--- src/rtl/sar_search_ctrl_if.sv ---
// sar_search_ctrl_if: comparator-facing handshake between the SAR controller and its environment.
interface sar_search_ctrl_if #(parameter int WIDTH = 4);
    logic             start;
    logic             a_gt_b;
    logic             a_lt_b;
    logic             a_eq_b;
    logic [WIDTH-1:0] trial;
    logic [WIDTH-1:0] result;
    logic             busy;
    logic             done;
    logic             exact;
    logic             err;
    modport master (
        input  start, a_gt_b, a_lt_b, a_eq_b,
        output trial, busy, done, result, exact, err
    );
    modport slave (
        output start, a_gt_b, a_lt_b, a_eq_b,
        input  trial, busy, done, result, exact, err
    );
endinterface

--- src/rtl/sar_search_ctrl.sv ---
// sar_search_ctrl: MSB-first binary search of a comparator's A operand,
// driven by its gt/lt/eq flags, aborting on any non-one-hot flag set.
module sar_search_ctrl #(parameter int WIDTH = 4) (
    input logic               clk,
    input logic               rst_n,
    sar_search_ctrl_if.master bus
);
    localparam int IW = (WIDTH > 1) ? $clog2(WIDTH) : 1;
    localparam logic [WIDTH-1:0] ONE = WIDTH'(1);
    typedef enum logic [1:0] {IDLE, TEST, DONE} state_t;
    state_t           state_q;
    logic [WIDTH-1:0] trial_q, acc_q, result_q, bit_d, acc_d;
    logic [IW-1:0]    idx_q;
    logic             busy_q, done_q, exact_q, err_q, onehot_d;
    assign bit_d    = ONE << idx_q;
    assign acc_d    = bus.a_gt_b ? (acc_q | bit_d) : acc_q;
    // xor is true for one or three flags set; exclude the all-set case
    assign onehot_d = (bus.a_gt_b ^ bus.a_lt_b ^ bus.a_eq_b) & ~(bus.a_gt_b & bus.a_lt_b & bus.a_eq_b);
    always_ff @(posedge clk or negedge rst_n) begin
        if (!rst_n) begin
            state_q  <= IDLE;
            trial_q  <= '0;
            acc_q    <= '0;
            idx_q    <= '0;
            result_q <= '0;
            busy_q   <= 1'b0;
            done_q   <= 1'b0;
            exact_q  <= 1'b0;
            err_q    <= 1'b0;
        end else begin
            case (state_q)
                IDLE: begin
                    trial_q <= '0;
                    if (bus.start) begin
                        state_q  <= TEST;
                        trial_q  <= {1'b1, {(WIDTH-1){1'b0}}};
                        idx_q    <= IW'(WIDTH-1);
                        acc_q    <= '0;
                        result_q <= '0;
                        exact_q  <= 1'b0;
                        err_q    <= 1'b0;
                        busy_q   <= 1'b1;
                    end
                end
                TEST: begin
                    if (!onehot_d || bus.a_eq_b || idx_q == '0) begin
                        state_q  <= DONE;
                        trial_q  <= '0;
                        busy_q   <= 1'b0;
                        done_q   <= 1'b1;
                        result_q <= !onehot_d ? acc_q : bus.a_eq_b ? trial_q : acc_d;
                        exact_q  <= onehot_d && bus.a_eq_b;
                        err_q    <= !onehot_d;
                    end else begin
                        idx_q   <= idx_q - 1'b1;
                        acc_q   <= acc_d;
                        trial_q <= acc_d | (bit_d >> 1);
                    end
                end
                default: begin
                    state_q <= IDLE;
                    done_q  <= 1'b0;
                end
            endcase
        end
    end
    assign bus.trial  = trial_q;
    assign bus.busy   = busy_q;
    assign bus.done   = done_q;
    assign bus.result = result_q;
    assign bus.exact  = exact_q;
    assign bus.err    = err_q;
endmodule

--- src/flat_wrapper.sv ---
// flat-port wrapper written by rule: the top's interface ports become plain ports
module sar_search_ctrl_flat 
#(parameter int WIDTH = 4)
  (clk, rst_n, bus_start, bus_a_gt_b, bus_a_lt_b, bus_a_eq_b, bus_trial, bus_busy, bus_done, bus_result, bus_exact, bus_err);
  sar_search_ctrl_if #(.WIDTH(WIDTH)) bus_i ();
  input logic clk;
  input logic rst_n;
  input wire logic [$bits(bus_i.start)-1:0] bus_start;
  input wire logic [$bits(bus_i.a_gt_b)-1:0] bus_a_gt_b;
  input wire logic [$bits(bus_i.a_lt_b)-1:0] bus_a_lt_b;
  input wire logic [$bits(bus_i.a_eq_b)-1:0] bus_a_eq_b;
  output wire logic [$bits(bus_i.trial)-1:0] bus_trial;
  output wire logic [$bits(bus_i.busy)-1:0] bus_busy;
  output wire logic [$bits(bus_i.done)-1:0] bus_done;
  output wire logic [$bits(bus_i.result)-1:0] bus_result;
  output wire logic [$bits(bus_i.exact)-1:0] bus_exact;
  output wire logic [$bits(bus_i.err)-1:0] bus_err;
  assign bus_i.start = bus_start;
  assign bus_i.a_gt_b = bus_a_gt_b;
  assign bus_i.a_lt_b = bus_a_lt_b;
  assign bus_i.a_eq_b = bus_a_eq_b;
  assign bus_trial = bus_i.trial;
  assign bus_busy = bus_i.busy;
  assign bus_done = bus_i.done;
  assign bus_result = bus_i.result;
  assign bus_exact = bus_i.exact;
  assign bus_err = bus_i.err;
  sar_search_ctrl #(.WIDTH(WIDTH)) u_core (.clk(clk), .rst_n(rst_n), .bus(bus_i));
endmodule
--- config.mk ---
export PLATFORM = ihp-sg13g2
export DESIGN_NAME = sar_search_ctrl_flat
export DESIGN_NICKNAME = d
export VERILOG_FILES = /design/src/rtl/sar_search_ctrl_if.sv /design/src/rtl/sar_search_ctrl.sv /design/src/flat_wrapper.sv
export SDC_FILE = /design/constraint.sdc
export NUM_CORES = 1
export LEC_CHECK = 0
export ABC_CLOCK_PERIOD_IN_PS = 2520
export BUFFER_PORTS_ARGS = -buffer_cell sg13g2_buf_2
export CORE_MARGIN = 22
export CORE_UTILIZATION = 35
export CTS_CLUSTER_SIZE = 5
export DETAILED_ROUTE_END_ITERATION = 8
export PLACE_DENSITY = 0.58
export SLEW_MARGIN = 10
export SYNTH_ARGS = -nofsm -noshare
export SYNTH_HDL_FRONTEND = slang
export SYNTH_SLANG_ARGS = --single-unit
--- constraint.sdc ---
create_clock -name clk -period 2.52 [get_ports clk]
set_clock_uncertainty 0.2 [all_clocks]
set_input_delay 0.378 -clock clk [delete_from_list [all_inputs] [get_ports clk]]
set_output_delay 0.378 -clock clk [all_outputs]
set_load 0.03 [all_outputs]
--- ihp-sg13g2_excerpts/config.mk ---
# Excerpt of ihp-sg13g2/config.mk
# The design's config.mk overrides what is set with ?=.
export DONT_USE_CELLS += \
sg13g2_lgcp_1 \
sg13g2_sighold \
sg13g2_slgcp_1 \
sg13g2_dfrbp_2
export IO_PLACER_V ?= Metal2
export IO_PLACER_H ?= Metal3
export MIN_ROUTING_LAYER    ?= Metal2
export MAX_ROUTING_LAYER    ?= Metal5
--- ihp-sg13g2_excerpts/tech.lef ---
# Excerpt of ihp-sg13g2/lef/sg13g2_tech.lef
LAYER Metal1
  TYPE ROUTING ;
  DIRECTION HORIZONTAL ;
  PITCH 0.42 ;
  WIDTH 0.16 ;
END Metal1
LAYER Metal2
  TYPE ROUTING ;
  DIRECTION VERTICAL ;
  PITCH 0.48 ;
  WIDTH 0.20 ;
END Metal2
LAYER Metal3
  TYPE ROUTING ;
  DIRECTION HORIZONTAL ;
  PITCH 0.42 ;
  WIDTH 0.20 ;
END Metal3
LAYER Metal4
  TYPE ROUTING ;
  DIRECTION VERTICAL ;
  PITCH 0.48 ;
  WIDTH 0.20 ;
END Metal4
LAYER Metal5
  TYPE ROUTING ;
  DIRECTION HORIZONTAL ;
  PITCH 0.42 ;
  WIDTH 0.20 ;
END Metal5
# Excerpt of ihp-sg13g2/lef/sg13g2_stdcell.lef
SITE CoreSite
  CLASS CORE ;
  SIZE 0.48 BY 3.78 ;
END CoreSite
--- ihp-sg13g2_excerpts/setRC.tcl ---
# Excerpt of ihp-sg13g2/setRC.tcl
# kohm/um and pF/um, for estimates until the routed wires are extracted.
set_layer_rc -layer Metal2 -resistance 2.53519E-03 -capacitance 1.69121E-04
set_layer_rc -layer Metal3 -resistance 1.54329E-03 -capacitance 1.82832E-04
set_layer_rc -layer Metal4 -resistance 6.31424E-04 -capacitance 1.66454E-04
set_layer_rc -layer Metal5 -resistance 6.84051E-04 -capacitance 8.57431E-05
set_wire_rc -signal -resistance 2.07259E-03 -capacitance 1.73072E-04
set_wire_rc -clock -resistance 2.48603E-03 -capacitance 1.44812E-04
--- ihp-sg13g2_excerpts/cells.lib ---
/* An excerpt, not the whole library; the values are those that the flow read. It holds, for a
   selection of cell families, the type with the most total area after synthesis of the first run.
   It also covers part of the worst setup path after layout of the first run. Delay tables are given
   for some arcs of that path. Where several tables fit an arc's edges, the slowest sets its delay;
   tables that set no delay on this path are left out. Other cells, attributes and tables are
   omitted. */
/* ihp-sg13g2/lib/sg13g2_stdcell_typ_1p20V_25C.lib */
library (sg13g2_stdcell_typ_1p20V_25C) {
  delay_model : table_lookup;
  capacitive_load_unit (1,pf);
  leakage_power_unit : "1pW";
  time_unit : "1ns";
  voltage_unit : "1V";
  nom_temperature : 25;
  nom_voltage : 1.2;
  operating_conditions (sg13g2_stdcell_typ_1p20V_25C) {
    process : 1;
    temperature : 25;
    voltage : 1.2;
  }
  lu_table_template (TIMING_DELAY_7x7ds1) {
    variable_1 : input_net_transition;
    variable_2 : total_output_net_capacitance;
  }
  cell (sg13g2_a21o_1) {
    area : 12.7008;
    pin (X) {
      direction : "output";
      function : "((A1*A2)+B1)";
      timing () {
        related_pin : "B1";
        timing_sense : positive_unate;
        timing_type : combinational;
        when : "(A1 * !A2)";
        cell_rise (TIMING_DELAY_7x7ds1) {
          index_1 ("0.0186, 0.0966, 0.174, 0.3294, 0.6408, 1.263, 2.5074");
          index_2 ("0.001, 0.0234, 0.039, 0.0648, 0.108, 0.18, 0.3");
          values ( \
            "0.0528939, 0.119182, 0.162454, 0.234033, 0.353477, 0.552233, 0.883901", \
            "0.0869486, 0.154797, 0.198204, 0.269648, 0.389098, 0.588219, 0.919637", \
            "0.1082, 0.178382, 0.221807, 0.293328, 0.412742, 0.611809, 0.94361", \
            "0.137853, 0.21279, 0.256154, 0.327663, 0.447181, 0.64617, 0.977618", \
            "0.178423, 0.263195, 0.306937, 0.377996, 0.497731, 0.696729, 1.02797", \
            "0.22932, 0.331993, 0.376173, 0.446838, 0.56613, 0.765371, 1.09687", \
            "0.294517, 0.42102, 0.470715, 0.5439, 0.663556, 0.86313, 1.19448" \
          );
        }
      }
    }
    pin (A1) {
      direction : "input";
      capacitance : 0.00271758;
    }
    pin (A2) {
      direction : "input";
      capacitance : 0.00280734;
    }
    pin (B1) {
      direction : "input";
      capacitance : 0.00263163;
    }
  }
  cell (sg13g2_buf_1) {
    area : 7.2576;
    pin (X) {
      direction : "output";
      function : "A";
      timing () {
        related_pin : "A";
        timing_sense : positive_unate;
        timing_type : combinational;
        cell_rise (TIMING_DELAY_7x7ds1) {
          index_1 ("0.0186, 0.0966, 0.174, 0.3294, 0.6408, 1.263, 2.5074");
          index_2 ("0.001, 0.0234, 0.039, 0.0648, 0.108, 0.18, 0.3");
          values ( \
            "0.0497009, 0.115315, 0.158891, 0.230819, 0.350969, 0.551218, 0.884669", \
            "0.0829743, 0.149228, 0.192875, 0.26469, 0.385024, 0.585176, 0.91895", \
            "0.103788, 0.170779, 0.214343, 0.286279, 0.406452, 0.606907, 0.940268", \
            "0.132908, 0.202704, 0.246186, 0.317797, 0.437829, 0.63809, 0.971759", \
            "0.172056, 0.249008, 0.292117, 0.363637, 0.483223, 0.683356, 1.01661", \
            "0.224761, 0.315172, 0.358203, 0.429152, 0.5489, 0.747993, 1.08054", \
            "0.295565, 0.406667, 0.45348, 0.525325, 0.64542, 0.845755, 1.1786" \
          );
        }
      }
    }
    pin (A) {
      direction : "input";
      capacitance : 0.00226339;
    }
  }
  cell (sg13g2_dfrbpq_1) {
    area : 48.9888;
    cell_leakage_power : 510.516;
    pin (Q) {
      direction : "output";
      function : "IQ";
    }
    pin (CLK) {
      direction : "input";
      capacitance : 0.00276968;
    }
    pin (D) {
      direction : "input";
      capacitance : 0.00141962;
    }
    pin (RESET_B) {
      direction : "input";
      capacitance : 0.00508666;
    }
    ff (IQ,IQN) {
      clear : "RESET_B'";
      clocked_on : "CLK";
      next_state : "D";
    }
  }
  cell (sg13g2_mux2_1) {
    area : 18.144;
    cell_leakage_power : 246.339;
    pin (X) {
      direction : "output";
      function : "(!S*A0)+(S*A1)";
    }
    pin (A0) {
      direction : "input";
      capacitance : 0.00278055;
    }
    pin (A1) {
      direction : "input";
      capacitance : 0.00288461;
    }
    pin (S) {
      direction : "input";
      capacitance : 0.00505031;
    }
  }
  cell (sg13g2_nor2_1) {
    area : 7.2576;
    cell_leakage_power : 82.9235;
    pin (Y) {
      direction : "output";
      function : "!(A+B)";
      timing () {
        related_pin : "A";
        timing_sense : negative_unate;
        timing_type : combinational;
        cell_fall (TIMING_DELAY_7x7ds1) {
          index_1 ("0.0186, 0.0966, 0.174, 0.3294, 0.6408, 1.263, 2.5074");
          index_2 ("0.001, 0.0234, 0.039, 0.0648, 0.108, 0.18, 0.3");
          values ( \
            "0.025147, 0.0766595, 0.111257, 0.168277, 0.263659, 0.422567, 0.687349", \
            "0.0514367, 0.123247, 0.160424, 0.218452, 0.313842, 0.472716, 0.7375", \
            "0.0665129, 0.158645, 0.202051, 0.265063, 0.362905, 0.521918, 0.786488", \
            "0.0866908, 0.21205, 0.267323, 0.343777, 0.45335, 0.618683, 0.883989", \
            "0.113926, 0.290583, 0.365769, 0.466, 0.602317, 0.793894, 1.07699", \
            "0.148626, 0.400171, 0.507214, 0.64446, 0.829718, 1.07396, 1.41199", \
            "0.191444, 0.541828, 0.697173, 0.897456, 1.15292, 1.49153, 1.93182" \
          );
        }
      }
    }
    pin (A) {
      direction : "input";
      capacitance : 0.00304068;
    }
    pin (B) {
      direction : "input";
      capacitance : 0.00291906;
    }
  }
}
-- Word-level counts from Yosys, hierarchy flattened
Cells that the tools add are included.
- output and inout bits: 12
- logic and storage cells: 62
- input bits: 6
- register bits: 20
- add/sub/neg operators: 1
- mux-type cells: 27
- shifts and indexed selects: 1
- equal/unequal tests: 4
- bitwise gates (word level): 9
- reduce and logical (&&, ||, !) cells: 11
- operators by type and width (kind ; count):
    4-bit two-way mux ; 8
    4-bit one-hot mux with 2 select lines ; 3
    2-bit two-way mux ; 4
    1-bit one-hot mux with 2 select lines ; 4
    2-bit one-hot mux with 2 select lines ; 2
    1-bit two-way mux ; 6
    3-bit AND reduction ; 2
    2-bit zero test ; 2
    2-bit != test, second input constant ; 2
    4-bit by 3-bit bitwise OR with 4-bit output ; 1
    4-bit bitwise OR ; 1
    2-bit AND reduction ; 2
    1-bit by 2-bit left shift with 4-bit output, first input constant ; 1
    1-bit bitwise AND ; 3
    2-bit by 1-bit equality test with 1-bit output, second input constant ; 1
    1-bit logical OR ; 2
    2-bit by 1-bit != test with 1-bit output, second input constant ; 1
    1-bit inverter ; 2
    2-bit nonzero test ; 1
    2-bit by 1-bit subtractor with 2-bit output, second input constant ; 1
    1-bit XOR ; 2
    1-bit logical AND ; 1
    1-bit zero test ; 1

-- Depth between registers and ports, before layout
Gate-level depths: netlist of the first run.
- depth after elaboration: 9
- mapped depth: 6
- gate-level depth less buffers: 4

-- Least setup slack after synthesis of the first run
OpenSTA, ideal clock, no wires.
- path kind: in2reg
- start: input port bus_a_gt_b
- end: register u_core.idx_q[0]
- stages: 6
- arrival: 1011 ps
- path buffers: 2
- path slack: 1191 ps
- cell sequence: buf_8 xnor2_1 or4_1 buf_4 nand2_1 mux2_1
- longest elaborated chain between the ends: 9
- elaborated cells on any way between the ends: 11
- RTL lines (item ; line ; text):
    start: declaration ; flat_wrapper.sv:9 ; input wire logic [$bits(bus_i.a_gt_b)-1:0] bus_a_gt_b;
    1-bit bitwise AND (2 in a row) ; sar_search_ctrl.sv:18 ; assign onehot_d = (bus.a_gt_b ^ bus.a_lt_b ^ bus.a_eq_b) & ~(bus.a_gt_b & bus.a_lt_b & bus.a_eq_b);
    1-bit inverter ; sar_search_ctrl.sv:18 ;
    1-bit bitwise AND * ; sar_search_ctrl.sv:18 ;
    1-bit zero test * ; sar_search_ctrl.sv:46 ; if (!onehot_d || bus.a_eq_b || idx_q == '0) begin
    1-bit logical OR * (2 in a row) ; sar_search_ctrl.sv:46 ;
    2-bit != test (no source line) * ; - ;
    3-bit AND reduction (no source line) * ; - ;
    end signal: assignment ; sar_search_ctrl.sv:37 ; idx_q <= IW'(WIDTH-1);
    end signal: assignment ; sar_search_ctrl.sv:55 ; idx_q <= idx_q - 1'b1;
    end: declaration ; sar_search_ctrl.sv:13 ; logic [IW-1:0] idx_q;
Every way passes the cells marked *; elsewhere a longest branch is shown, timed or not.
A chain may end at the register's enable or synchronous reset.

-- Worst setup path after layout of the first run
- start: input port bus_a_gt_b
- end: register u_core.result_q[3], in the netlist u_core.bus.result[3]
- longest elaborated chain between the ends: 9
- elaborated cells on any way between the ends: 16
- RTL lines (item ; line ; text):
    1-bit bitwise AND (2 in a row) ; sar_search_ctrl.sv:18 ;
    1-bit inverter ; sar_search_ctrl.sv:18 ;
    1-bit bitwise AND ; sar_search_ctrl.sv:18 ;
    1-bit zero test ; sar_search_ctrl.sv:46 ;
    1-bit logical OR (2 in a row) ; sar_search_ctrl.sv:46 ;
    2-bit by 1-bit != test with 1-bit output (no source line) ; - ;
    3-bit AND reduction (no source line) ; - ;
    end signal: assignment ; sar_search_ctrl.sv:51 ; result_q <= !onehot_d ? acc_q : bus.a_eq_b ? trial_q : acc_d;
    end: declaration ; sar_search_ctrl.sv:12 ; logic [WIDTH-1:0] trial_q, acc_q, result_q, bit_d, acc_d;
Several ways; a longest one is shown, not always the timed one. The select of a mux whose other input is x is not followed.

-- Cells and area after synthesis of the first run, for the excerpt's cell types
- cells by type (library cell ; count ; area (um^2)):
    dfrbpq_1 ; 20 ; 979.8
    mux2_1 ; 6 ; 108.9
    nor2_1 ; 15 ; 108.9
    a21o_1 ; 7 ; 88.9
    types not in the excerpt (20) ; 59 ; 575.1
    all cells ; 107 ; 1861.5

-- Worst setup path after layout of the first run, arc by arc
With extracted wires. A load is pins plus wire; the timer also models wire resistance, so a delay can differ from the table's value at that load.
- path kind: in2reg
- arrival at the input port: 0.3780 ns
- arc by arc (library cell ; timing arc ; edge in and out ; wire delay to the input (ns) ; slew at the input (ns) ; fanout ; load (pF) ; arc delay (ns)):
    buf_2 ; A to X ; rise to rise ; 0.0000 ; 0.0001 ; 5 ; 0.0195 ; 0.0754
    buf_1 ; A to X ; rise to rise ; 0.0001 ; 0.0490 ; 7 ; 0.0273 ; 0.1393
    buf_1 ; A to X ; rise to rise ; 0.0003 ; 0.1173 ; 8 ; 0.0362 ; 0.1903
    nor2_1 ; A to Y ; rise to fall ; 0.0007 ; 0.1530 ; 1 ; 0.0040 ; 0.0739
    mux2_1 ; A1 to X ; fall to fall ; 0.0000 ; 0.0472 ; 1 ; 0.0032 ; 0.1159
    nor4_1 ; D to Y ; fall to rise ; 0.0000 ; 0.0358 ; 1 ; 0.0059 ; 0.1356
    a21o_1 ; B1 to X ; rise to rise ; 0.0000 ; 0.1606 ; 1 ; 0.0020 ; 0.1076
- arrival: 1.2173 ns
- data required time: 2.3907 ns
- path slack: 1.1734 ns

==> impl_metrics.json, run 1 <==
{
  "outcome": "finished clean",
  "numCtsBuffers": 5,
  "nWellTaps": 0,
  "track_usage_pct": 3.55,
  "drt_iter0_markers": 68,
  "slew_violations": 0,
  "cts_tree": "done",
  "fin_total_pwr_mw": 0.904,
  "setup_viol_count_final": 0,
  "final_nets": 139,
  "netlist-cell-type-count": 24,
  "hold_path_depth": 2,
  "die_w_um": 117,
  "htreeDepth": 2,
  "grt_antenna_before_repair": 0,
  "synth_compound_area_share_pct": 13.4,
  "clock_sinks": 20,
  "slew_headroom_pct": 90.7,
  "max-vdd-ir-drop_uv": 2430,
  "final_layout_size_suffix_gt1_share_pct": 19.1,
  "finalWeightedCongestion": 0.504,
  "syn_avg_cell_area_um2": 17.4,
  "io-pin-count": 18,
  "muxShareOfSynthArea_pct": 5.85,
  "cts_resized": 0,
  "syn_inst": 107,
  "fp.dieH_um": 117,
  "cts_root_buf": "buf_4",
  "finalCriticalPeriod_ps": 1350,
  "crit_arrival_ps": 1220,
  "viasPerCell": 6.21,
  "critPathRequiredTime_ps": 2390,
  "max_stage_delay_ps": 190,
  "grt_overflow": 0,
  "critPathLaunchType": "primary input",
  "fmax_mhz": 743,
  "ys_ff_latch": 20,
  "p_per_area_nw_per_um2": 435,
  "die_area_um2": 13700,
  "wl_metal2_um": 1790,
  "synth_xor_area_share_pct": 1.56,
  "holdCritPathClass": "reg -> reg",
  "n_antenna_cell": 0,
  "wl_per_cell_um": 25.0,
  "crit_buf_inv": 3,
  "wl_metal3_um": 1360,
  "synth_comb_area_leader": "simple AND/OR/NAND/NOR gates",
  "clk_latency_ps": 190,
  "grt_max_degree": 9,
  "ant_nets": 0,
  "cellLeakagePower_nw": 201,
  "num_vias": 814,
  "tightest_slew_ps": 232,
  "criticalPathCategory": "in -> reg",
  "fp.coreArea_um2": 5210,
  "cp_slowest_cell": "buf_1",
  "wl_metal4_um": 123,
  "area_growth_pct": 11.6,
  "path_clk_slew_ps": 40,
  "postCtsSetupBuffers": 0,
  "drc": 0,
  "yosys.area_share.simple_pct": 22.8,
  "rsz0062_at_grt": "no",
  "port_buffers": 17,
  "rows": 19,
  "period_share_pct": 53.4,
  "cap_violations": 0,
  "grt_pass1_wl_um": 5210,
  "finalHoldViolCount": 0,
  "crit_family": "buffers and inverters",
  "fill_cells": 347,
  "first_global_vias": 826,
  "path_cells": "buf_2, buf_1, buf_1, nor2_1, mux2_1, nor4_1, a21o_1",
  "top_layer_used": "Metal4",
  "tns_ps": 0,
  "clk_path_buf_depth": 2,
  "reg2regPathDepth": 5,
  "synthesis.nets": 113,
  "critical_path.most_common_cell": "buf_1",
  "end_kind": "flop",
  "crit_fanout": 8,
  "worstSetupPathDepth": 7,
  "synth_area_um2": 1860,
  "ys_seq_area_share_pct": 52.6,
  "finalWirelength_um": 3280,
  "hold_buffers": 0,
  "drv_fanout": 0,
  "synth_warnings": 1,
  "post-dp-hpwl_um": 2570,
  "dr.pass1.iters": 4,
  "initial_utilization_pct": 35.8
}
-- worst paths after layout --
path / end / slack, ps / startpoint
hold reg to reg: u_core.bus.busy / 100 / u_core.bus.busy
min in group asynchronous: u_core.bus.busy / 210 / rst_n
hold / removal: u_core.bus.busy / 100 / u_core.bus.busy
setup / recovery: u_core.bus.result[3] / 1170 / bus_a_gt_b
max in group asynchronous: u_core.bus.exact / 1620 / rst_n
setup reg to reg: u_core.idx_q[0] / 1180 / u_core.state_q[1]
-- per-stage QoR --
stage / hold slack [ps] / std cells / utilization (%) / setup slack [ps] / cell area, um2
finish: 102 / 131 / 39.9 / 1170 / 2080
global route: 117 / 131 / 39.9 / 1100 / 2080
CTS: 108 / 131 / 39.9 / 1170 / 2080
detailed placement: 97.1 / 126 / 38.5 / 1010 / 2000
global placement: 86.2 / 126 / 38.5 / 1020 / 2000
floorplan: 73.2 / 107 / - / 1190 / 1860
-- per-layer routing --
metal	vias to the layer above	global-route usage, %
Metal1	434	-
Metal2	359	9.25
Metal3	21	5.42
Metal4	0	0
Metal5	-	0
-- cells in the mapped netlist --
| library cell | instances | share of area (%) |
|---|---|---|
| a21o_1 | 7 | 4.8 |
| a21o_2 | 1 | 0.78 |
| a21oi_1 | 8 | 3.9 |
| a22oi_1 | 1 | 0.58 |
| and2_1 | 3 | 1.5 |
| buf_2 | 1 | 0.49 |
| buf_4 | 1 | 0.78 |
| buf_8 | 1 | 1.3 |
| dfrbpq_1 | 20 | 53 |
| inv_1 | 4 | 1.2 |
| mux2_1 | 6 | 5.8 |
| nand2_1 | 10 | 3.9 |
| nand2b_1 | 6 | 2.9 |
| nand3_1 | 2 | 0.97 |
| nor2_1 | 15 | 5.8 |
| nor2b_1 | 3 | 1.5 |
| nor3_2 | 1 | 0.88 |
| nor4_1 | 5 | 2.9 |
| nor4_2 | 1 | 1.2 |
| o21ai_1 | 7 | 3.4 |
| or2_1 | 1 | 0.49 |
| or4_1 | 1 | 0.78 |
| xnor2_1 | 1 | 0.78 |
| xor2_1 | 1 | 0.78 |
-- final cells by class --
type | count | area, um2 | share of cell area (%)
Sequential cell | 20 | 980 | 47.2
Timing Repair Buffer | 22 | 191 | 9.17
Clock buffer | 5 | 72.6 | 3.49
Inverter | 4 | 21.8 | 1.05
Multi-Input combinational cell | 80 | 813 | 39.1
-- sequential cells by signal, summed over array words and instances (netlist names) --
signal	flops
u_core.acc_q	4
u_core.bus.exact	1
u_core.bus.done	1
u_core.bus.result	4
u_core.bus.busy	1
u_core.bus.trial	4
u_core.bus.err	1
u_core.state_q	2
u_core.idx_q	2
-- cell usage in the layout (no fill, tap or decap) --
cell type	n
dfrbpq_1	20
buf_2	17
nor2_1	15
nand2_1	10
a21oi_1	8
o21ai_1	7
a21o_1	7
nand2b_1	6
mux2_1	6
nor4_1	5
buf_4	5
buf_1	5
inv_1	4
nor2b_1	3
and2_1	3
nand3_1	2
xnor2_1	1
nor4_2	1
or4_1	1
nor3_2	1
a21o_2	1
xor2_1	1
or2_1	1
a22oi_1	1
-- worst min-delay path, cell delays in order (launching register included) --
cell,delay [ps]
dfrbpq_1,180
inv_1,30
o21ai_1,60
-- power by group --
group	internal, mW	switching, mW	total (mW)
Combinational	0.0858	0.127	0.212
Sequential	0.520	0.0316	0.551
Clock	0.0728	0.0674	0.140
Total	0.678	0.226	0.904
-- logic make-up after synthesis --
family	after synthesis
buffers and inverters	7
AND/OR/NAND/NOR	48
flip-flops	20
AO/OA/AOI/OAI	24
multiplexers	6
XOR/XNOR	2
Note: power is estimated with default switching activity, not from simulation.
==> run 2, diff against run 1 <==
ABC_AREA = 1   (was default)
ABC_CLOCK_PERIOD_IN_PS = 1150   (was 2520)
PLACE_DENSITY = 0.61   (was 0.58)
clock period = 1.15 ns   (was 2.52 ns; I/O delays follow)
==> impl_metrics.json, run 2 <==
{
  "p_per_area_nw_per_um2": 1120,
  "wl_metal2_um": 1840,
  "initial_utilization_pct": 37.3,
  "end_kind": "flop",
  "cellLeakagePower_nw": 177,
  "finalWirelength_um": 3550,
  "synth_top_flop_cell": "dfrbpq_1",
  "p_int_mw": 1.71,
  "critical_path.most_common_cell": "nand2_2",
  "setup_viol_count_final": 0,
  "clk_path_buf_depth": 2,
  "pwr-share-clk_pct": 12.8,
  "rows": 18,
  "num_vias": 921,
  "cap_violations": 0,
  "period_share_pct": 92.6,
  "cp-endpoint": "u_core.bus.trial[1]",
  "dr.pass1.iters": 4,
  "cts_root_buf": "buf_4",
  "slew_violations": 0,
  "netlist.area_leader.share_pct": 53.6,
  "crit_fanout": 5,
  "criticalPathCategory": "reg -> reg",
  "yosysTopAreaCell": "dfrbpq_1",
  "fp.dieH_um": 116,
  "max-vdd-ir-drop_uv": 5670,
  "fp.coreArea_um2": 4900,
  "netlist-cell-type-count": 18,
  "pre_cts_slack_ps": 14.2,
  "post-dp-hpwl_um": 2830,
  "synth_warnings": 1,
  "postPlaceCellArea_um2": 2110,
  "io-pin-count": 18,
  "worst_slack_ps": 85.6,
  "drt_iter0_markers": 47,
  "drc": 0,
  "area_growth_pct": 21.0,
  "crit_arrival_ps": 930,
  "first_global_vias": 1054,
  "synth_area_leaders": "dfrbpq_1 54%, nand2_1 12%, nand3_1 10%",
  "reg2reg_from": "u_core.idx_q[0]",
  "seq_power_share_pct": 53.2,
  "synth_common_cells": "29 x nand2_1, 21 x nand3_1, 20 x dfrbpq_1, 12 x inv_1, 11 x o21ai_1",
  "cts_tree": "done",
  "hold_buffers": 0,
  "path_clk_slew_ps": 40,
  "port_buffers": 17,
  "synthesis.nets": 128,
  "syn_avg_cell_area_um2": 15.0,
  "wl_metal3_um": 1680,
  "synth_area_um2": 1830,
  "max_stage_delay_ps": 200,
  "track_usage_pct": 4.04,
  "p_comb_share_pct": 34.0,
  "final_area_um2": 2210,
  "holdCritPathClass": "in -> async",
  "finalHoldViolCount": 0,
  "critPathLaunchType": "flop",
  "clock_sinks": 20,
  "fin_total_pwr_mw": 2.48,
  "ys_ff_latch": 20,
  "p_sw_share_pct": 30.8,
  "grt_max_degree": 9,
  "numCtsBuffers": 5,
  "rsz0062_at_grt": "no",
  "final_layout_size_suffix_gt1_share_pct": 25.9,
  "slew_headroom_pct": 90.7,
  "top_layer_used": "Metal4",
  "p_switching_mw": 0.764,
  "outcome": "finished clean",
  "grt_overflow": 0,
  "finalWeightedCongestion": 0.493,
  "cp_slowest_cell": "dfrbpq_2",
  "fmax_mhz": 940,
  "nWellTaps": 0,
  "wl_metal4_um": 30,
  "ys_seq_area_share_pct": 53.6,
  "tns_ps": 0,
  "n_antenna_cell": 0,
  "ant_nets": 0,
  "critPathLaunch": "u_core.idx_q[0]",
  "syn_inst": 122,
  "tightest_slew_ps": 234,
  "final_nets": 170,
  "reg2regPathDepth": 7,
  "die_area_um2": 13500,
  "layout_commonest_cell": "nand2_1",
  "drv_fanout": 0,
  "critPathRequiredTime_ps": 1010,
  "grt_antenna_before_repair": 0,
  "grt_pass1_wl_um": 6160,
  "finalCriticalPeriod_ps": 1060,
  "reg2reg_setup_slack_ps": 90,
  "path_cells": "inv_4, nand2_2, nand3_1, inv_2, nand2_2, buf_1, o21ai_1",
  "die_w_um": 116,
  "synth_most_common_cell": "nand2_1",
  "wl_per_cell_um": 21.9,
  "rr_endpoint": "u_core.bus.trial[1]",
  "htreeDepth": 2,
  "final_cell_mix": "29 x nand2_1, 21 x nand3_1, 19 x buf_2",
  "viasPerCell": 5.69,
  "clk_latency_ps": 190
}
## run 2: cell count changes in the layout (fill, tap and decap cells not counted), moves of 6 or more
cell,previous run,this run
a21o_1,7,1
buf_1,5,16
inv_1,4,10
mux2_1,6,0
nand2_1,10,29
nand3_1,2,21
nor2_1,15,3
## run 2: repair_timing
item / in CTS / in global routing
gates resized for setup: 0 / 4
setup endpoints to repair: 0 / 13
setup buffers: 0 / 1
## run 2: how the worst min path moves through the flow
stage,start,endpoint
3_5_place_dp,u_core.acc_q[0],u_core.acc_q[0]
4_1_cts,rst_n,u_core.idx_q[1]
5_1_grt,rst_n,u_core.idx_q[1]
3_3_place_gp,u_core.bus.done,u_core.bus.done
6_report,rst_n,u_core.idx_q[1]
2_1_floorplan,rst_n,u_core.acc_q[0]
## run 2: stage by stage
step           instances  utilization, %  hold WS (ps)
6_report             162            45.1          3.16
5_1_grt              162            45.1          6.02
4_1_cts              161            44.5          4.76
3_5_place_dp         156            43.0          88.4
3_3_place_gp         156            43.0          80.9
2_1_floorplan        122               -          65.4
## run 2: cell families (layout without fill, tap and decap cells)
family | Yosys count | in the layout | synth area share [%]
compound gates | 19 | 19 | 9.93
buf+inv | 17 | 57 | 5.86
flops | 20 | 20 | 53.6
simple gates | 66 | 66 | 30.6
## run 2: layout make-up
class	instances	area, um2
inverters	16	102
fillers	311	2690
repair buffers	36	312
multi-input cells	85	740
flip-flops and latches	20	983
clock buffers	5	72.6
## run 2: routing by layer
| metal | GRT usage, % | up-vias |
|---|---|---|
| Metal1 | - | 496 |
| Metal2 | 9.79 | 415 |
| Metal3 | 6.74 | 10 |
| Metal4 | 0 | 0 |
| Metal5 | 0 | - |
## run 2: worst max-delay path, delay by kind of cell, from the launching register on
| family | cells | cell delay, ps |
|---|---|---|
| AO/OA/AOI/OAI | 1 | 80 |
| buffers and inverters | 3 | 210 |
| flip-flops | 1 | 200 |
| AND/OR/NAND/NOR | 3 | 250 |
## run 2: power groups by stage
stage / registers [mW] / logic, mW / clock network, mW
final: 1.32 / 0.844 / 0.316
after global routing: 1.34 / 0.945 / 0.343
after CTS: 1.31 / 0.822 / 0.324
after detailed placement: 1.33 / 0.813 / 0
after global placement: 1.32 / 0.816 / 0
after floorplan: 1.46 / 0.369 / 0
